### src/rtl/dice_roller.sv
// Two-die roller: free-running face counters are sampled while the button is held,
// animating the display every TICK_DIV cycles, and latched as the result on release.
module dice_roller #(
    parameter int TICK_DIV = 4,
    parameter int MIN_HOLD = 8
) (
    input  logic       clock,
    input  logic       reset,
    input  logic       roll,
    output logic [3:0] dice1,
    output logic [3:0] dice2,
    output logic [3:0] sum,
    output logic       display_en,
    output logic       valid,
    output logic       busy
);
    localparam int TW = (TICK_DIV > 1) ? $clog2(TICK_DIV) : 1;
    localparam int HW = $clog2(MIN_HOLD + 1);

    typedef enum logic {IDLE, ROLLING} state_t;

    state_t        state, state_next;
    logic [2:0]    c1, c2;
    logic          roll_q;
    logic [TW-1:0] tick_cnt;
    logic [HW-1:0] hold_cnt;
    logic          press, tick, finish;

    assign press = roll & ~roll_q;
    assign busy  = (state == ROLLING);

    always_ff @(posedge clock) begin
        if (reset) state <= IDLE;
        else       state <= state_next;
    end

    always_comb begin
        state_next = state;
        tick       = 1'b0;
        finish     = 1'b0;
        case (state)
            IDLE: if (press) state_next = ROLLING;
            ROLLING: begin
                tick = (tick_cnt == TW'(TICK_DIV - 1));
                if (!roll && hold_cnt == HW'(MIN_HOLD)) begin
                    finish     = 1'b1;
                    state_next = IDLE;
                end
            end
            default: state_next = IDLE;
        endcase
    end

    always_ff @(posedge clock) begin
        if (reset) begin
            // roll_q starts high so a button held through reset is not a press
            roll_q     <= 1'b1;
            c1         <= 3'd1;
            c2         <= 3'd1;
            tick_cnt   <= '0;
            hold_cnt   <= '0;
            dice1      <= 4'd0;
            dice2      <= 4'd0;
            sum        <= 4'd0;
            display_en <= 1'b0;
            valid      <= 1'b0;
        end else begin
            roll_q <= roll;
            c1     <= (c1 == 3'd6) ? 3'd1 : c1 + 3'd1;
            if (c1 == 3'd6) c2 <= (c2 == 3'd6) ? 3'd1 : c2 + 3'd1;

            display_en <= tick | finish;
            valid      <= finish;

            if (state == IDLE) begin
                if (press) begin
                    tick_cnt <= '0;
                    hold_cnt <= '0;
                end
            end else begin
                if (hold_cnt != HW'(MIN_HOLD)) hold_cnt <= hold_cnt + 1'b1;
                tick_cnt <= tick ? '0 : tick_cnt + 1'b1;
                // exit and tick share one latch of the pre-advance faces
                if (tick || finish) begin
                    dice1 <= {1'b0, c1};
                    dice2 <= {1'b0, c2};
                end
                if (finish) sum <= {1'b0, c1} + {1'b0, c2};
            end
        end
    end
endmodule

### config.mk
export PLATFORM = asap7
export DESIGN_NAME = dice_roller
export DESIGN_NICKNAME = d
export VERILOG_FILES = /design/src/rtl/dice_roller.sv
export SDC_FILE = /design/constraint.sdc
export NUM_CORES = 1
export LEC_CHECK = 0
export BUFFER_PORTS_ARGS = -buffer_cell BUFx4_ASAP7_75t_R
export CAP_MARGIN = 10
export CORE_ASPECT_RATIO = 1.4
export CORE_MARGIN = 1
export CORE_UTILIZATION = 45
export CORNER = WC
export CTS_BUF_LIST = BUFx8_ASAP7_75t_R
export CTS_CLUSTER_DIAMETER = 50
export DETAILED_ROUTE_END_ITERATION = 6
export GPL_ROUTABILITY_DRIVEN = 0
export GPL_TIMING_DRIVEN = 0
export PLACE_DENSITY = 0.66
export REMOVE_ABC_BUFFERS = 1
export SLEW_MARGIN = 15
export SYNTH_ARGS = -nofsm -noshare
export SYNTH_HDL_FRONTEND = slang
export SYNTH_SLANG_ARGS = --single-unit
### constraint.sdc
# times in ps, capacitances in fF
create_clock -name clock -period 765 [get_ports clock]
set_input_delay 38.25 -clock clock [delete_from_list [all_inputs] [get_ports clock]]
set_output_delay 38.25 -clock clock [all_outputs]
set_load 2 [all_outputs]
### asap7_excerpts/config.mk
# Excerpt of asap7/config.mk
# A value set with ?= is a default, which the design's own settings replace.
export DONT_USE_CELLS          = *x1p*_ASAP7* *xp*_ASAP7*
export DONT_USE_CELLS          += SDF* ICG*
export IO_PLACER_H             ?= M4
export IO_PLACER_V             ?= M5
export PLACE_DENSITY ?= 0.60
export MIN_ROUTING_LAYER       ?= M2
export MIN_CLK_ROUTING_LAYER   ?= M4
export MAX_ROUTING_LAYER       ?= M7
### asap7_excerpts/tech.lef
# Excerpt of asap7/lef/asap7_tech_1x_201209.lef
LAYER M2
  TYPE ROUTING ;
  DIRECTION HORIZONTAL ;
  WIDTH 0.018 ;
  PITCH 0.045 0.036 ;
END M2
LAYER M3
  TYPE ROUTING ;
  DIRECTION VERTICAL ;
  PITCH 0.036 ;
  WIDTH 0.018 ;
END M3
LAYER M4
  TYPE ROUTING ;
  DIRECTION HORIZONTAL ;
  PITCH 0.048 ;
  WIDTH 0.024 ;
END M4
LAYER M5
  TYPE ROUTING ;
  DIRECTION VERTICAL ;
  PITCH 0.048 ;
  WIDTH 0.024 ;
END M5
LAYER M6
  TYPE ROUTING ;
  DIRECTION HORIZONTAL ;
  PITCH 0.064 ;
  WIDTH 0.032 ;
END M6
LAYER M7
  TYPE ROUTING ;
  DIRECTION VERTICAL ;
  PITCH 0.064 ;
  WIDTH 0.032 ;
  TYPE ROUTING ;
  DIRECTION VERTICAL ;
END M7
# Excerpt of asap7/lef/asap7sc7p5t_28_R_1x_220121a.lef
SITE asap7sc7p5t
  CLASS CORE ;
  SIZE 0.054 BY 0.270 ;
END asap7sc7p5t
### asap7_excerpts/setRC.tcl
# Excerpt of asap7/setRC.tcl
# kohm/um and fF/um, for estimates until the routed wires are extracted.
set_layer_rc -layer M2 -resistance 4.62311E-02 -capacitance 1.84542E-01
set_layer_rc -layer M3 -resistance 3.63251E-02 -capacitance 1.53955E-01
set_layer_rc -layer M4 -resistance 2.03083E-02 -capacitance 1.89434E-01
set_layer_rc -layer M5 -resistance 1.93005E-02 -capacitance 1.71593E-01
set_layer_rc -layer M6 -resistance 1.18619E-02 -capacitance 1.76146E-01
set_layer_rc -layer M7 -resistance 1.25311E-02 -capacitance 1.47030E-01
set_wire_rc -signal -resistance 3.23151E-02 -capacitance 1.73323E-01
set_wire_rc -clock -resistance 5.13971E-02 -capacitance 1.44549E-01
### asap7_excerpts/cells.lib
/* Parts of the Liberty data used for synthesis and timing (excerpt, values as in the source).
   Cells: for some kinds of gate, the type with the most instances after synthesis of the first run.
   It also covers part of the worst setup path after layout of the first run. Some of that path's
   arcs have their delay table, with only the index points near the path's slews and loads. Of an
   arc's conditions, only those that set its delay on the path are kept. Further tables are
   examples, with their first few index points only. All files have the units and conditions of the
   first. Other cells, attributes and tables are omitted. */
/* asap7/lib/NLDM/asap7sc7p5t_AO_RVT_SS_nldm_211120.lib.gz */
library (asap7sc7p5t_AO_RVT_SS_nldm_211120) {
  delay_model : table_lookup;
  capacitive_load_unit (1,ff);
  leakage_power_unit : "1pW";
  time_unit : "1ps";
  voltage_unit : "1V";
  nom_temperature : 100;
  nom_voltage : 0.63;
  operating_conditions (PVT_0P63V_100C) {
    process : 1;
    temperature : 100;
    voltage : 0.63;
  }
  cell (AO21x1_ASAP7_75t_R) {
    area : 0.08748;
    leakage_power () {
      value : 1595.57;
    }
    pin (Y) {
      direction : output;
      function : "(A1 * A2) + (B)";
    }
    pin (A1) {
      direction : input;
      capacitance : 0.514506;
    }
    pin (A2) {
      direction : input;
      capacitance : 0.528252;
    }
    pin (B) {
      direction : input;
      capacitance : 0.529141;
    }
  }
}
/* asap7/lib/NLDM/asap7sc7p5t_INVBUF_RVT_SS_nldm_220122.lib.gz */
library (asap7sc7p5t_INVBUF_RVT_SS_nldm_211120) {
  lu_table_template (delay_template_7x7_x1) {
    variable_1 : input_net_transition;
    variable_2 : total_output_net_capacitance;
  }
  power_lut_template (power_template_7x7_x1) {
    variable_1 : input_transition_time;
    variable_2 : total_output_net_capacitance;
  }
  cell (INVx1_ASAP7_75t_R) {
    area : 0.04374;
    leakage_power () {
      value : 707.158;
    }
    pin (Y) {
      direction : output;
      function : "!A";
      timing () {
        related_pin : "A";
        timing_sense : negative_unate;
        timing_type : combinational;
        cell_rise (delay_template_7x7_x1) {
          index_1 ("20, 40, 80");
          index_2 ("0.72, 1.44, 2.88");
          values ( \
            "15.21, 20.0288, 29.3156", \
            "20.1677, 26.8262, 36.9058", \
            "26.7299, 36.0015, 49.924" \
          );
        }
        cell_fall (delay_template_7x7_x1) {
          index_1 ("20, 40, 80");
          index_2 ("1.44, 2.88, 5.76");
          values ( \
            "17.2632, 24.2587, 38.2193", \
            "23.5335, 31.9242, 45.8725", \
            "32.2549, 44.0278, 61.344" \
          );
        }
      }
      internal_power () {
        related_pin : "A";
        rise_power (power_template_7x7_x1) {
          index_1 ("5, 10, 20");
          index_2 ("0.72, 1.44, 2.88");
          values ( \
            "0.0958784, 0.0973585, 0.0984107", \
            "0.0931376, 0.0952473, 0.0964876", \
            "0.0899971, 0.0914557, 0.09301" \
          );
        }
      }
    }
    pin (A) {
      direction : input;
      capacitance : 0.578766;
    }
  }
}
/* asap7/lib/NLDM/asap7sc7p5t_OA_RVT_SS_nldm_211120.lib.gz */
library (asap7sc7p5t_OA_RVT_SS_nldm_211120) {
  lu_table_template (delay_template_7x7_x1) {
    variable_1 : input_net_transition;
    variable_2 : total_output_net_capacitance;
  }
  cell (OA211x2_ASAP7_75t_R) {
    area : 0.11664;
    pin (Y) {
      direction : output;
      function : "(A1 * B * C) + (A2 * B * C)";
      timing () {
        related_pin : "A1";
        timing_sense : positive_unate;
        timing_type : combinational;
        cell_rise (delay_template_7x7_x1) {
          index_1 ("10, 20, 40");
          index_2 ("1.44, 2.88, 5.76");
          values ( \
            "39.2214, 45.7299, 56.6646", \
            "42.1827, 48.7102, 59.6258", \
            "48.538, 54.9962, 65.9056" \
          );
        }
      }
    }
    pin (A1) {
      direction : input;
      capacitance : 0.452518;
    }
    pin (A2) {
      direction : input;
      capacitance : 0.481403;
    }
    pin (B) {
      direction : input;
      capacitance : 0.364942;
    }
    pin (C) {
      direction : input;
      capacitance : 0.375156;
    }
  }
}
/* asap7/lib/NLDM/asap7sc7p5t_SEQ_RVT_SS_nldm_220123.lib */
library (asap7sc7p5t_SEQ_RVT_SS_nldm_220123) {
  lu_table_template (delay_template_7x7) {
    variable_1 : input_net_transition;
    variable_2 : total_output_net_capacitance;
  }
  power_lut_template (passive_power_template_7x1) {
    variable_1 : input_transition_time;
  }
  cell (DFFHQNx1_ASAP7_75t_R) {
    area : 0.2916;
    leakage_power () {
      value : 3148.24;
    }
    pin (QN) {
      direction : output;
      function : "IQN";
      timing () {
        related_pin : "CLK";
        timing_sense : non_unate;
        timing_type : rising_edge;
        cell_rise (delay_template_7x7) {
          index_1 ("20, 40");
          index_2 ("1.44, 2.88, 5.76");
          values ( \
            "82.0118, 94.5251, 115.641", \
            "88.81, 101.323, 122.435" \
          );
        }
      }
    }
    pin (CLK) {
      direction : input;
      capacitance : 0.446638;
      internal_power () {
        when : "(!D * !QN)";
        fall_power (passive_power_template_7x1) {
          index_1 ("5, 10, 20");
          values ( \
            "0.451302, 0.449199, 0.445102" \
          );
        }
      }
    }
    pin (D) {
      direction : input;
      capacitance : 0.524726;
    }
    ff (IQN,IQNN) {
      clocked_on : "CLK";
      next_state : "!D";
    }
  }
}
/* asap7/lib/NLDM/asap7sc7p5t_SIMPLE_RVT_SS_nldm_211120.lib.gz */
library (asap7sc7p5t_SIMPLE_RVT_SS_nldm_211120) {
  lu_table_template (delay_template_7x7_x1) {
    variable_1 : input_net_transition;
    variable_2 : total_output_net_capacitance;
  }
  cell (AND2x2_ASAP7_75t_R) {
    area : 0.08748;
    leakage_power () {
      value : 2258.46;
    }
    pin (Y) {
      direction : output;
      function : "(A * B)";
    }
    pin (A) {
      direction : input;
      capacitance : 0.447496;
    }
    pin (B) {
      direction : input;
      capacitance : 0.490388;
    }
  }
  cell (FAx1_ASAP7_75t_R) {
    area : 0.20412;
    pin (CON) {
      direction : output;
      function : "(!A * !B) + (!A * !CI) + (!B * !CI)";
      timing () {
        related_pin : "CI";
        timing_sense : negative_unate;
        timing_type : combinational;
        when : "(!A * B)";
        cell_rise (delay_template_7x7_x1) {
          index_1 ("40, 80");
          index_2 ("0.72, 1.44, 2.88");
          values ( \
            "38.159, 47.5405, 66.3862", \
            "48.9991, 60.1423, 78.7871" \
          );
        }
      }
    }
    pin (SN) {
      direction : output;
      function : "(A * B * !CI) + (A * !B * CI) + (!A * B * CI) + (!A * !B * !CI)";
      timing () {
        related_pin : "CI";
        timing_sense : positive_unate;
        timing_type : combinational;
        when : "(!A * B)";
        cell_fall (delay_template_7x7_x1) {
          index_1 ("20, 40, 80");
          index_2 ("0.72, 1.44");
          values ( \
            "60.3118, 82.4697", \
            "65.8908, 87.9102", \
            "77.0041, 100.168" \
          );
        }
      }
    }
    pin (A) {
      direction : input;
      capacitance : 1.68142;
    }
    pin (B) {
      direction : input;
      capacitance : 1.83977;
    }
    pin (CI) {
      direction : input;
      capacitance : 1.3961;
    }
  }
  cell (NOR2x1_ASAP7_75t_R) {
    area : 0.08748;
    pin (Y) {
      direction : output;
      function : "(!A * !B)";
      timing () {
        related_pin : "A";
        timing_sense : negative_unate;
        timing_type : combinational;
        cell_fall (delay_template_7x7_x1) {
          index_1 ("80, 160");
          index_2 ("0.72, 1.44, 2.88");
          values ( \
            "32.5823, 38.8807, 49.1963", \
            "45.3184, 54.0087, 68.5181" \
          );
        }
      }
    }
    pin (A) {
      direction : input;
      capacitance : 0.940205;
    }
    pin (B) {
      direction : input;
      capacitance : 0.955654;
    }
  }
}
Cells and area after synthesis of the first run, for the excerpt's cell types
Cells by type: INVx1 (count 29, total area 1.268 um2); DFFHQNx1 (count 26, total area 7.582 um2); AND2x2 (count 9, total area 0.787 um2); AO21x1 (count 8, total area 0.700 um2); OA211x2 (count 6, total area 0.700 um2); NOR2x1 (count 5, total area 0.437 um2); FAx1 (count 2, total area 0.408 um2); other types (25) (count 59, total area 6.853 um2); total (count 144, total area 18.735 um2).

Slew, load and delay along the final worst setup path of the first run
Loads are pin plus wire capacitance. Wire resistance can move a delay away from a plain table lookup.

Path kind: reg2reg. Clock arrival at the launching flip-flop: 65.2 ps.

Arcs: DFFHQNx1 (timing arc CLK -> QN, transitions rise -> rise, wire delay to the input 0.0 ps, slew at the input 26.3 ps, fanout 6, load 5.68 fF, arc delay 117.0 ps, arrival at the output 182.2 ps); NOR2x1 (timing arc A -> Y, transitions rise -> fall, wire delay to the input 0.4 ps, slew at the input 98.5 ps, fanout 1, load 1.49 fF, arc delay 42.8 ps, arrival at the output 225.3 ps); FAx1 (timing arc CI -> CON, transitions fall -> rise, wire delay to the input 0.1 ps, slew at the input 41.8 ps, fanout 1, load 0.63 fF, arc delay 37.5 ps, arrival at the output 262.9 ps); INVx1 (timing arc A -> Y, transitions rise -> fall, wire delay to the input 0.0 ps, slew at the input 56.4 ps, fanout 1, load 1.49 fF, arc delay 27.4 ps, arrival at the output 290.4 ps); FAx1 (timing arc CI -> SN, transitions fall -> fall, wire delay to the input 0.1 ps, slew at the input 28.8 ps, fanout 1, load 0.68 fF, arc delay 61.6 ps, arrival at the output 352.0 ps); INVx1 (timing arc A -> Y, transitions fall -> rise, wire delay to the input 0.0 ps, slew at the input 41.7 ps, fanout 1, load 0.49 fF, arc delay 18.3 ps, arrival at the output 370.3 ps); OA211x2 (timing arc A1 -> Y, transitions rise -> rise, wire delay to the input 0.0 ps, slew at the input 20.6 ps, fanout 1, load 0.61 fF, arc delay 38.6 ps, arrival at the output 409.0 ps).

Arrival: 409.0 ps. Required time: 814.0 ps. Setup slack: 405.0 ps.

==> results of run 1 <==
registers in the layout, summed over array words and instances, names as in the netlist:
register	count
busy	1
c1	3
c2	3
dice1	3
dice2	3
display_en	1
hold_cnt	4
roll_q	1
sum	4
tick_cnt	2
valid	1
power groups by stage:
stage	clock network, mW	registers [mW]	logic [mW]
after floorplan	0	0.0345	0.00403
after global placement	0	0.0347	0.00510
after detailed placement	0	0.0347	0.00515
after CTS	0.0211	0.0335	0.00517
after global routing	0.0219	0.0336	0.00543
final	0.0209	0.0335	0.00512
cells by family (layout without fill, tap and decap cells):
logic type | after synthesis | count (layout) | synth area share (%)
flip-flops | 26 | 26 | 40.47
AND/OR/NAND/NOR | 33 | 33 | 16.34
other | 1 | 2 | 0.2335
XOR/XNOR | 5 | 5 | 4.280
adder cells (fa/ha/maj) | 2 | 2 | 2.179
buffers and inverters | 45 | 50 | 14.55
AO/OA/AOI/OAI | 32 | 32 | 21.95
worst max-delay path by stage:
stage | start | endpoint | slack, ps | depth (start not counted)
finish | c2[0] | sum[2] | 405 | 6
global route | c2[0] | sum[2] | 387 | 6
CTS | c2[0] | sum[2] | 403 | 6
detailed placement | c2[0] | sum[2] | 397 | 6
global placement | c2[0] | sum[2] | 400 | 6
floorplan | c2[0] | sum[2] | 418 | 6
area by class of cell:
cell class | instances | area share (%)
multi-input cells | 72 | 39.57
flip-flops and latches | 26 | 35.79
well taps | 54 | 7.433
repair buffers | 15 | 7.226
inverters | 31 | 6.745
clock buffers | 3 | 2.478
tie cells | 2 | 0.4129
clock inverters | 1 | 0.3441
cell usage in the layout (no fill, tap or decap), types with 2 or more instances in the layout:
| master | n |
|---|---|
| BUFx4_ASAP7_75t_R | 15 |
| AOI221x1_ASAP7_75t_R | 5 |
| INVx1_ASAP7_75t_R | 29 |
| AO21x2_ASAP7_75t_R | 2 |
| XNOR2x2_ASAP7_75t_R | 3 |
| AOI21x1_ASAP7_75t_R | 3 |
| OA211x2_ASAP7_75t_R | 6 |
| AO21x1_ASAP7_75t_R | 8 |
| INVx3_ASAP7_75t_R | 2 |
| OR2x2_ASAP7_75t_R | 3 |
| NAND2x1_ASAP7_75t_R | 4 |
| OA21x2_ASAP7_75t_R | 2 |
| TIELOx1_ASAP7_75t_R | 2 |
| FAx1_ASAP7_75t_R | 2 |
| AND2x2_ASAP7_75t_R | 9 |
| AND3x1_ASAP7_75t_R | 5 |
| NOR2x1_ASAP7_75t_R | 5 |
| AOI211x1_ASAP7_75t_R | 3 |
| BUFx8_ASAP7_75t_R | 3 |
| OR4x1_ASAP7_75t_R | 2 |
| XOR2x2_ASAP7_75t_R | 2 |
| DFFHQNx1_ASAP7_75t_R | 26 |
critical path, stage by stage (launching register included):
cell and delay [ps]:
DFFHQNx1_ASAP7_75t_R 117, NOR2x1_ASAP7_75t_R 43, FAx1_ASAP7_75t_R 37, INVx1_ASAP7_75t_R 27
FAx1_ASAP7_75t_R 62, INVx1_ASAP7_75t_R 18, OA211x2_ASAP7_75t_R 39
cells in the mapped netlist, drive strengths merged (5+ instances only):
master,instances
AND2,10
AND3,5
AO21,10
AOI221,5
BUF,14
DFFHQN,26
INV,31
NAND2,5
NOR2,5
OA211,6
metal layers:
layer	global-route usage, %	part of all wire, %	wire, µm	vias up
M7	0	0	0	-
M6	0	0	0	0
M5	1.899	3.2	9	0
M4	1.513	5.0	14	13
M3	11.53	52	147	44
M2	10.29	39	109	615
M1	-	-	-	458
through the flow:
step / hold WS, ps / worst slack [ps]
detailed placement: 85.24 / 397.3
finish: 11.77 / 405.0
global route: 11.75 / 387.1
CTS: 11.45 / 402.5
global placement: 84.27 / 399.8
floorplan: 29.57 / 418.2
==> results.txt, run 1 <==
* Fin cells: about 200
- 0 antenna diodes ended up in the layout.
- Via-per-instance ratio: 5.539
- The detail route stage leaves a number of antenna-violating nets equal to 0.
- The first global-routing pass estimated 490 µm of wire.
* Worst r2r dst: sum[2]
* Cell count of the worst reg-to-reg path: 6
* CTS H-tree lvls: 1
- Cells fill 53.81% of the core in the end.
- Synthesis handed over a netlist of 144 instances.
- Starting DRC count in detailed routing: 1
* Share of layout cells above drive strength 1: approximately a third
- The mapped netlist covers around 19 µm².
* Transition time of the tightest slew-check pin: 142.1 ps
- Clock latency reported for the late side of the worst-skew pair: 66 ps
* CTS tree: built
* Resized cells post-CTS: 0
- After synthesis, the cell types taking the most area are DFFHQNx1_ASAP7_75t_R 40%, INVx1_ASAP7_75t_R 6.8%, AOI221x1_ASAP7_75t_R 5.4%.
- The worst hold path begins at reset.
- Type of the worst min-delay path: in2reg
- The number of clock buffers added by TritonCTS is 3.
- The worst setup path is captured at a flop.
- In this run the vertical extent of the chip is slightly below 10 µm.
- Across the run, the number of max-cap violations was 0.
* Share of total power in the clock network: 35.1%
* Routed wire length: 281 µm
- Global routing consumed, over all layers together, roughly 5.2% of the routing resources.
- Multi-input combinational cell area: ~8.4 µm²
* Int Pwr: 0.04558 mW
- In this run the horizontal extent of the chip is 7.453 µm.
- Post-Place Cell Area: 20.59 µm²
- Via count of the first global-routing pass: 1137
- PnR Total Power: 0.05954 mW
* Fin Setup TNS: 0 ps
- Summed over all nets, the switching power comes to 0.01367 mW.
- VDD sags by at most 1.721 mV.
* Synth-to-Final Area Change: 13.08%
- In this run the tool buffered the top-level ports with 15 buffer cells.
* Largest net degree at the start of global routing: 16
* Buffer depth of the longest clock path: 2
- Logic pwr share: between 8 and 9%
* Leak Pwr: 285.5 nW
- After synthesis, the mean cell area works out to 0.1301 µm².
* Final count of negative-setup-slack endpoints: 0
* Seq cells post-synth: 26
- Total grt overflow: 0
- In this run switching power makes up 22.96% of total power.
* Minimum period implied by the final worst setup slack: 360.0 ps
- Area of the die: 71.80 µm²
* Final Skew: around 3.7 ps
* Timing-limited maximum frequency: 2778 MHz
- Slack of the worst reg-to-reg path: between 400 and 500 ps
* Non-Filler Cell Area, Final: between 20 and 25 µm²
- Along the worst path, the maximum fanout reaches 6.
- Required time worst endpoint: between 800 and 900 ps
* Most used DFF post-synth: DFFHQNx1_ASAP7_75t_R
- Once the clock tree was built, the setup fixing pass inserted 0 buffers.
* Relative slew slack: 55.60%
- Yosys warnings: 1
- Result of the run: completed
- # DRC: 0
* Worst setup path class: reg2reg
- Cell type with the highest aggregate area in the netlist: DFFHQNx1_ASAP7_75t_R
- CP Data Arrival Time: 409 ps
- Period utilisation layout: 47.06%
- Cell at the root of the clock tree: BUFx8_ASAP7_75t_R
- Number of detailed-route iterations in the first pass: 2
* Worst hold stages: 2
- Share of power burned in registers: 56.3%
- Max Transition Viols Final: 0
- Of the post-synthesis cell area, the dominant cell type holds about two fifths.
- Post-layout nets: 156
- Worst flop-to-flop path startpoint: c2[0]
- Total number of placement rows: 27
* Hold Buf Count CTS: 0
- Summing the sequential cell areas from Yosys gives 40.47% of the chip area.
* Power per cell area: ~2800 mW/mm²
- Register Area: 7.582 µm²
* Unrepaired setup endpoints after global routing: no
- The worst setup path is launched from a flop.
- In the synthesized netlist the async set-or-reset flop fraction comes to 0%.
* Count of cell types in the netlist: 32
- Clock-pin slew was measured on the worst setup and hold paths at 28 ps.
- Final Hold Violating Endpoints: 0
- Placed Cells incl. Taps: 200
- Dividing the detail-routed wire length by the instance count gives 1.377 µm.
- Clock sinks: 26
* Number of top-level design ports: 18
- Hold Path Sink: c2[2]
- Final-layout fill cell count: 216
- Detailed routing inserted a total of 1130 vias.
- HPWL after detailed placement: 220.9 µm
* Area of the core: 39.37 µm²
- Starting density of the core: 47.59%
(Power assumes the default switching activity.)
==> inputs of run 2 (changes only) <==
==> constraint.sdc (replaced) <==
# times in ps, capacitances in fF
create_clock -name clock -period 335 [get_ports clock]
set_input_delay 16.75 -clock clock [delete_from_list [all_inputs] [get_ports clock]]
set_output_delay 16.75 -clock clock [all_outputs]
set_load 2 [all_outputs]
==> run 2 against run 1 <==
Net effect: fmax is 13% higher; clock power grew 130%; worst setup slack lost 390 ps; wire length is 2.5% higher; critical endpoint unchanged; cell area increased by 2.7%; utilization up 1.4 points; largest cell class unchanged; hold slack worse by 8.2 ps; clock skew is 0.47 ps higher; via count grew 3.4%; register-to-register slack got worse by 390 ps.
==> results.txt, run 2 (synthesized netlist as in run 1, its figures left out) <==
* Delay of the slowest cell on the worst path: 90 ps (-27 ps)
- The hold violation count in the final report came to 0 (unchanged).
* Result of the run: completed
- The maximum number of pins on one net before global-route repair is 16 (unchanged).
- Commonest non-fill, non-tap cells in the layout: 27 x INVx1_ASAP7_75t_R, 25 x DFFHQNx1_ASAP7_75t_R, 15 x BUFx4_ASAP7_75t_R, 9 x AND2x2_ASAP7_75t_R, 8 x AO21x1_ASAP7_75t_R
- Inserted Clock Buffers: 3 (unchanged)
- The detailed-placement wirelength estimate is 220.9 µm (unchanged).
- The combined buffer and inverter count along the critical path is 3 (+1).
* Period utilisation layout: 94.93% (+48 points)
* Share of power burned in registers: 55.6% (-0.7 points)
- Switching power as a share of total power: 22.78% (-0.17 points)
- Starting DRC count in detailed routing: 19 (+18)
- PnR Total Power: 0.1362 mW (+130%)
* Cell class contributing the biggest share of worst-path delay: adder cells
* Clock sinks: 26 (unchanged)
- The number of standard-cell rows in the floorplan came to 27 (unchanged).
- The worst setup path is launched from a flop.
- The number of slew-limit violations in the final report was 0 (unchanged).
- Buffer depth of the longest clock path: 2 (unchanged)
- The final antenna diode count was 0 (unchanged).
- Leaving out fill and tap cells, the most frequent cell in the layout is INVx1_ASAP7_75t_R.
- The shortest period the worst path allows was 318.0 ps (-42.00 ps).
* Routed length on M2: 108 µm (-0.92%)
* Area of the die: 71.80 µm² (unchanged)
- Overall die height: 9.634 µm (unchanged)
- The number of top-level pins came to 18 (unchanged).
- The global-route wire length before repair is 506 µm (+3.3%).
- Number of vias after detailed routing: 1168 (+3.4%)
* # DRC: 0 (unchanged)
- The power density normalized to cell area came to 6262 mW/mm² (+120%).
- Final-layout fill cell count: 212 (-1.9%)
* Starting density of the core: 47.59% (unchanged)
- The final worst hold slack was 3.609 ps (-8.158 ps).
- Int Pwr: 0.1049 mW (+130%)
- CTS tree: built
- Die outline width: 7.453 µm (unchanged)
* Type of the worst min-delay path: in2reg
- The power share of the clock group was 34.6% (-0.5 points).
- The worst slew margin relative to its limit came to 56.26% (+0.66 points).
* Unrepaired setup endpoints after global routing: yes
* Number of detailed-route iterations in the first pass: 2 (unchanged)
- Walking the worst path, the cells encountered are INVx2, FAx1, INVx1, FAx1, INVx1, OA211x2.
- Share of layout cells above drive strength 1: 39.49% (+5.5 points)
* Logic pwr share: 9.8% (+1.2 points)
- The upper clock frequency limit is 3145 MHz (+13%).
- Total routing resource utilization after global routing: 5.390% (+0.16 points)
- The area inside the core boundary is 39.37 µm² (unchanged).
- The total negative setup slack came to 0 ps (unchanged).
* Clock latency reported for the late side of the worst-skew pair: 66 ps (about the same)
- CTS H-tree lvls: 1 (unchanged)
* Total grt overflow: 0 (unchanged)
* Detailed-routed wire length on M3: 154 µm (+4.8%)
- The number of violations of the max-capacitance limit is 0 (unchanged).
- The standby leakage power was 297.8 nW (+4.3%).
- The worst-case register-to-register setup slack came to 17 ps (-388 ps).
* Clock input transition at the sequential cells of the worst setup and hold paths: 28 ps (about the same)
- Crit path capture type: flop
* Antenna-violating nets left: 0 (unchanged)
- The largest registers in the layout are hold_cnt: 4 flops, sum: 4 flops.
* M4 Wirelength: 15 µm (+7.1%)
- The post-detailed-route wirelength per cell was 1.365 µm (-0.91%).
- The peak ir drop on the vdd network was 3.903 mV (+130%).
- The number of setup violations in the final report was 0 (unchanged).
* Worst setup path class: reg2reg
* Final Skew: 4.163 ps (+0.4749 ps)
- CP Data Arrival Time: 364 ps (-45 ps)
- Compared with the post-synthesis result, the final layout area differs by 16.11%.
* Highest net fanout along the worst path: 4 (-2)
* Crit path max-delay cell type: DFFHQNx1_ASAP7_75t_R
- Required time worst endpoint: 381 ps (-433 ps)
- Transition time of the tightest slew-check pin: 140.0 ps (-2.122 ps)
- The routed wire length was 288 µm (+2.5%).
* Via count of the first global-routing pass: 1168 (+2.7%)
- Cell at the root of the clock tree: BUFx8_ASAP7_75t_R
- The via density per instance came to 5.536 (about the same).
- I/O Buffers: 15 (unchanged)
- P_sw: 0.03104 mW (+130%)
- The final net count came to 163 (+4.5%).
## run 2: cell count changes in the layout (fill, tap and decap cells not counted)
cell                  change
INVx2_ASAP7_75t_R         +2
BUFx2_ASAP7_75t_R         +7
AND4x2_ASAP7_75t_R        +1
DFFHQNx2_ASAP7_75t_R      +1
AND4x1_ASAP7_75t_R        -1
DFFHQNx1_ASAP7_75t_R      -1
INVx1_ASAP7_75t_R         -2
## run 2: power by group through the flow
stage | clock (mW) | combinational [mW] | sequential, mW
final | 0.0471 | 0.0134 | 0.0757
after floorplan | 0 | 0.00900 | 0.0788
after CTS | 0.0483 | 0.0129 | 0.0759
after detailed placement | 0 | 0.0115 | 0.0791
after global placement | 0 | 0.0114 | 0.0790
after global routing | 0.0501 | 0.0142 | 0.0758
## run 2: worst paths after layout
check	cells past startpoint	from	to
setup / recovery	6	c1[1]	sum[2]
hold / removal	2	roll	roll_q
setup reg to reg	6	c1[1]	sum[2]
hold reg to reg	1	c1[2]	dice1[2]
## run 2: area by class of cell
type / instances / area, µm² / share of cell area, %
Timing Repair Buffer: 22 / 2.041 / 9.383
Clock inverter: 1 / 0.07290 / 0.3351
Clock buffer: 3 / 0.5249 / 2.413
Inverter: 31 / 1.458 / 6.702
Tie cell: 2 / 0.08748 / 0.4021
Sequential cell: 26 / 7.596 / 34.92
Tap cell: 54 / 1.575 / 7.239
Multi-Input combinational cell: 72 / 8.398 / 38.61
## run 2: repair_timing
action,in CTS,in global routing
pin swaps,0,2
hold buffers,1,0
setup buffers,4,2
endpoints found under the setup margin,6,3
hold endpoints to repair,6,0
gates resized for setup,2,2
## run 2: metrics by stage
step	setup slack, ps	std cells	util, %	instance area [µm²]
6_report	17.00	211	55.26	21.75
3_5_place_dp	-32.67	200	52.30	20.59
3_3_place_gp	-30.25	200	52.30	20.59
4_1_cts	2.435	209	54.81	21.58
2_1_floorplan	-11.84	131	-	17.48
5_1_grt	-1.350	211	55.26	21.75
## run 2: routing by layer
| layer | up-vias | track usage [%] | share of wire (%) |
|---|---|---|---|
| M7 | - | 0 | 0 |
| M6 | 0 | 0 | 0 |
| M5 | 0 | 1.899 | 3.5 |
| M4 | 14 | 1.513 | 5.2 |
| M3 | 47 | 11.93 | 53 |
| M2 | 635 | 10.64 | 38 |
| M1 | 472 | - | - |
==> inputs of run 3 (changes only) <==
==> constraint.sdc (replaced) <==
# times in ps, capacitances in fF
create_clock -name clock -period 320 [get_ports clock]
set_input_delay 16 -clock clock [delete_from_list [all_inputs] [get_ports clock]]
set_output_delay 16 -clock clock [all_outputs]
set_load 2 [all_outputs]
==> run 3 against run 2 <==
Net effect: fmax is 0.52% lower; sequential power is 4.8% higher; register-to-register slack worse by 17 ps; final cell count is 1.4% higher; wire length is 2.4% higher; cell area is 1.1% higher; hold slack worse by 1.0 ps; power is 5.1% higher; sequential share of layout area is 0.37 points lower; first-iteration DRC count is 37% lower; clock skew is 0.068 ps higher; clock power is 5.1% higher; critical path type unchanged; critical endpoint unchanged; largest cell class unchanged.
==> results.txt, run 3 (synthesized netlist as in run 1, its figures left out) <==
* Result of the run: completed
- Area of the die: 71.80 µm² (unchanged)
* Number of vias after detailed routing: 1170 (+0.17%)
- Antenna-violating nets left: 0 (unchanged)
* Starting density of the core: 47.59% (unchanged)
* Highest net fanout along the worst path: 4 (unchanged)
- Max Transition Viols Final: 0 (unchanged)
- The number of standard-cell rows in the floorplan came to 27 (unchanged).
- Via-per-instance ratio: 5.467 (-1.2%)
- The logic gate share of total power is 10.0% (+0.2 points).
- Leak Pwr: 303.9 nW (+2.1%)
- Max cap viols: 0 (unchanged)
* IR Drop Worst-Case VDD: 4.111 mV (+5.3%)
* I/O Buffers: 15 (unchanged)
* Via count of the first global-routing pass: 1175 (+0.60%)
- Die outline width: 7.453 µm (unchanged)
- The power consumption came to 0.1432 mW (+5.1%).
- The global-route wire length before repair was 509 µm (+0.59%).
* CTS H-tree lvls: 1 (unchanged)
* Largest net degree at the start of global routing: 16 (unchanged)
- Type of the worst min-delay path: in2reg
- Most common cell after layout, fill and taps aside: INVx1_ASAP7_75t_R
* Power per cell area: 6511 mW/mm² (+4.0%)
- Area of the core: 39.37 µm² (unchanged)
* Total routing resource utilization after global routing: 5.421% (+0.030 points)
- Register Area: 7.596 µm² (unchanged)
- The number of optimization iterations in the first detailed-route pass came to 2 (unchanged).
* Registers with the most flip-flops: hold_cnt: 4 flops, sum: 4 flops
- The number of instances in the placed design is 200 (unchanged).
- Number of top-level design ports: 18 (unchanged)
- The total global routing overflow was 0 (unchanged).
- The detailed-placement wirelength estimate was 220.9 µm (unchanged).
- The detailed router's first-iteration violation count is 12 (-7).
- Synth-to-Final Area Change: 17.36%
* Inserted Clock Buffers: 3 (unchanged)
- Clock sinks: 26 (unchanged)
- The share of power burned in registers came to 55.4% (-0.2 points).
* Post-layout nets: 166 (+1.8%)
- The cell internal power dissipation came to 0.1100 mW (+4.9%).
- Cell at the root of the clock tree: BUFx8_ASAP7_75t_R
- Buffer depth of the longest clock path: 2 (unchanged)
- The clock-pin transition on the worst setup and hold timing paths was 28 ps (about the same).
- Commonest non-fill, non-tap cells in the layout: 27 x INVx1_ASAP7_75t_R, 25 x DFFHQNx1_ASAP7_75t_R, 15 x BUFx4_ASAP7_75t_R, 9 x AND2x2_ASAP7_75t_R, 9 x BUFx2_ASAP7_75t_R
- The worst setup skew after layout came to 4.231 ps (+0.06813 ps).
- # DRC: 0 (unchanged)
- The total negative setup slack is 0 ps (unchanged).
* Routed wire length: 295 µm (+2.4%)
- The die height is 9.634 µm (unchanged).
* Switching power as a share of total power: 22.92% (+0.14 points)
- The net switching power figure came to 0.03282 mW (+5.7%).
- The signal arrival time at the worst endpoint is 366 ps (+2 ps).
- Post-Place Cell Area: 20.59 µm² (unchanged)
* Share of layout cells above drive strength 1: 40.63% (+1.1 points)
- Multi-input combinational cell area: 8.398 µm² (unchanged)
- Worst hold stages: 2 (unchanged)
- Worst setup path class: reg2reg
- Cell count of the worst reg-to-reg path: 6 (unchanged)
- The worst slew margin relative to its limit came to 56.29% (about the same).
* Share of total power in the clock network: 34.6% (about the same)
- Period utilisation layout: 99.90% (+5.0 points)
- The required time at the endpoint of the critical path is 366 ps (-15 ps).
* Final-layout fill cell count: 209 (-1.4%)
- The number of setup violations in the final report came to 0 (unchanged).
* Fin cells: 214 (+1.4%)
* Clock latency reported for the late side of the worst-skew pair: 66 ps (about the same)
- The worst setup path is launched from a flop.
- Unrepaired setup endpoints after global routing: yes
- Antenna diode count: 0 (unchanged)
- The shortest period the worst path allows is 319.7 ps (+1.670 ps).
- TritonCTS built the clock tree.
- The hold violation count in the final report was 0 (unchanged).
* Detail-routed net length per standard cell: 1.379 µm (+0.99%)
- Crit path capture type: flop
- End-of-flow core utilization: 55.85% (+0.59 points)
* Timing-limited maximum frequency: 3128 MHz (-0.52%)
* Transition time of the tightest slew-check pin: 139.9 ps (-0.09401 ps)
- The final cell area excluding filler cells is 21.99 µm² (+1.1%).
[run 3: path summary, 6_finish.rpt]
path / startpoint / endpoint / slack (ps)
worst min register to register: c1[2] / dice1[2] / 107
worst min-delay path: roll / roll_q / 3
worst max register to register: c1[1] / sum[2] / 0.3
worst max-delay path: c1[1] / sum[2] / 0.3
[run 3: power by group through the flow]
stage	combinational, mW	clock, mW	sequential [mW]
2_1_floorplan	0.00942	0	0.0825
3_3_place_gp	0.0119	0	0.0827
3_5_place_dp	0.0120	0	0.0828
4_1_cts	0.0141	0.0505	0.0793
5_1_grt	0.0151	0.0525	0.0793
6_report	0.0144	0.0495	0.0793
[run 3: critical path, stage by stage, from the launching register on]
cell,delay (ps)
DFFHQNx1_ASAP7_75t_R,90
INVx2_ASAP7_75t_R,26
FAx1_ASAP7_75t_R,34
INVx1_ASAP7_75t_R,29
FAx1_ASAP7_75t_R,64
INVx1_ASAP7_75t_R,18
OA211x2_ASAP7_75t_R,39
[run 3: per-stage QoR]
| step | worst slack (ps) | hold slack (ps) |
|---|---|---|
| floorplan | -26.84 | 7.322 |
| global placement | -45.25 | 62.02 |
| detailed placement | -47.67 | 62.99 |
| CTS | 1.603 | 2.498 |
| global route | -16.36 | 1.763 |
| finish | 0.3266 | 2.591 |
[run 3: what timing repair did]
action,in CTS,in global routing
hold buffers,1,0
setup buffers,6,3
resized for setup,3,1
endpoints found under the hold margin,7,0
pin swaps,0,4
endpoints found under the setup margin,11,3
[run 3: area by class of cell]
type	count	share of cell area, %
tie	2	0.3979
clock buffer	3	2.387
tap	54	7.162
sequential	26	34.55
clock inverter	1	0.3316
inverter	31	6.631
multi-input combinational	72	38.20
timing repair buffer	25	10.34
[run 3: per-layer routing]
layer	wire (µm)	GRT usage, %	vias to the layer above
M6	0	0	0
M2	113	10.69	637
M1	-	-	478
M4	14	1.513	13
M7	0	0	-
M5	9	1.899	0
M3	158	12.02	42
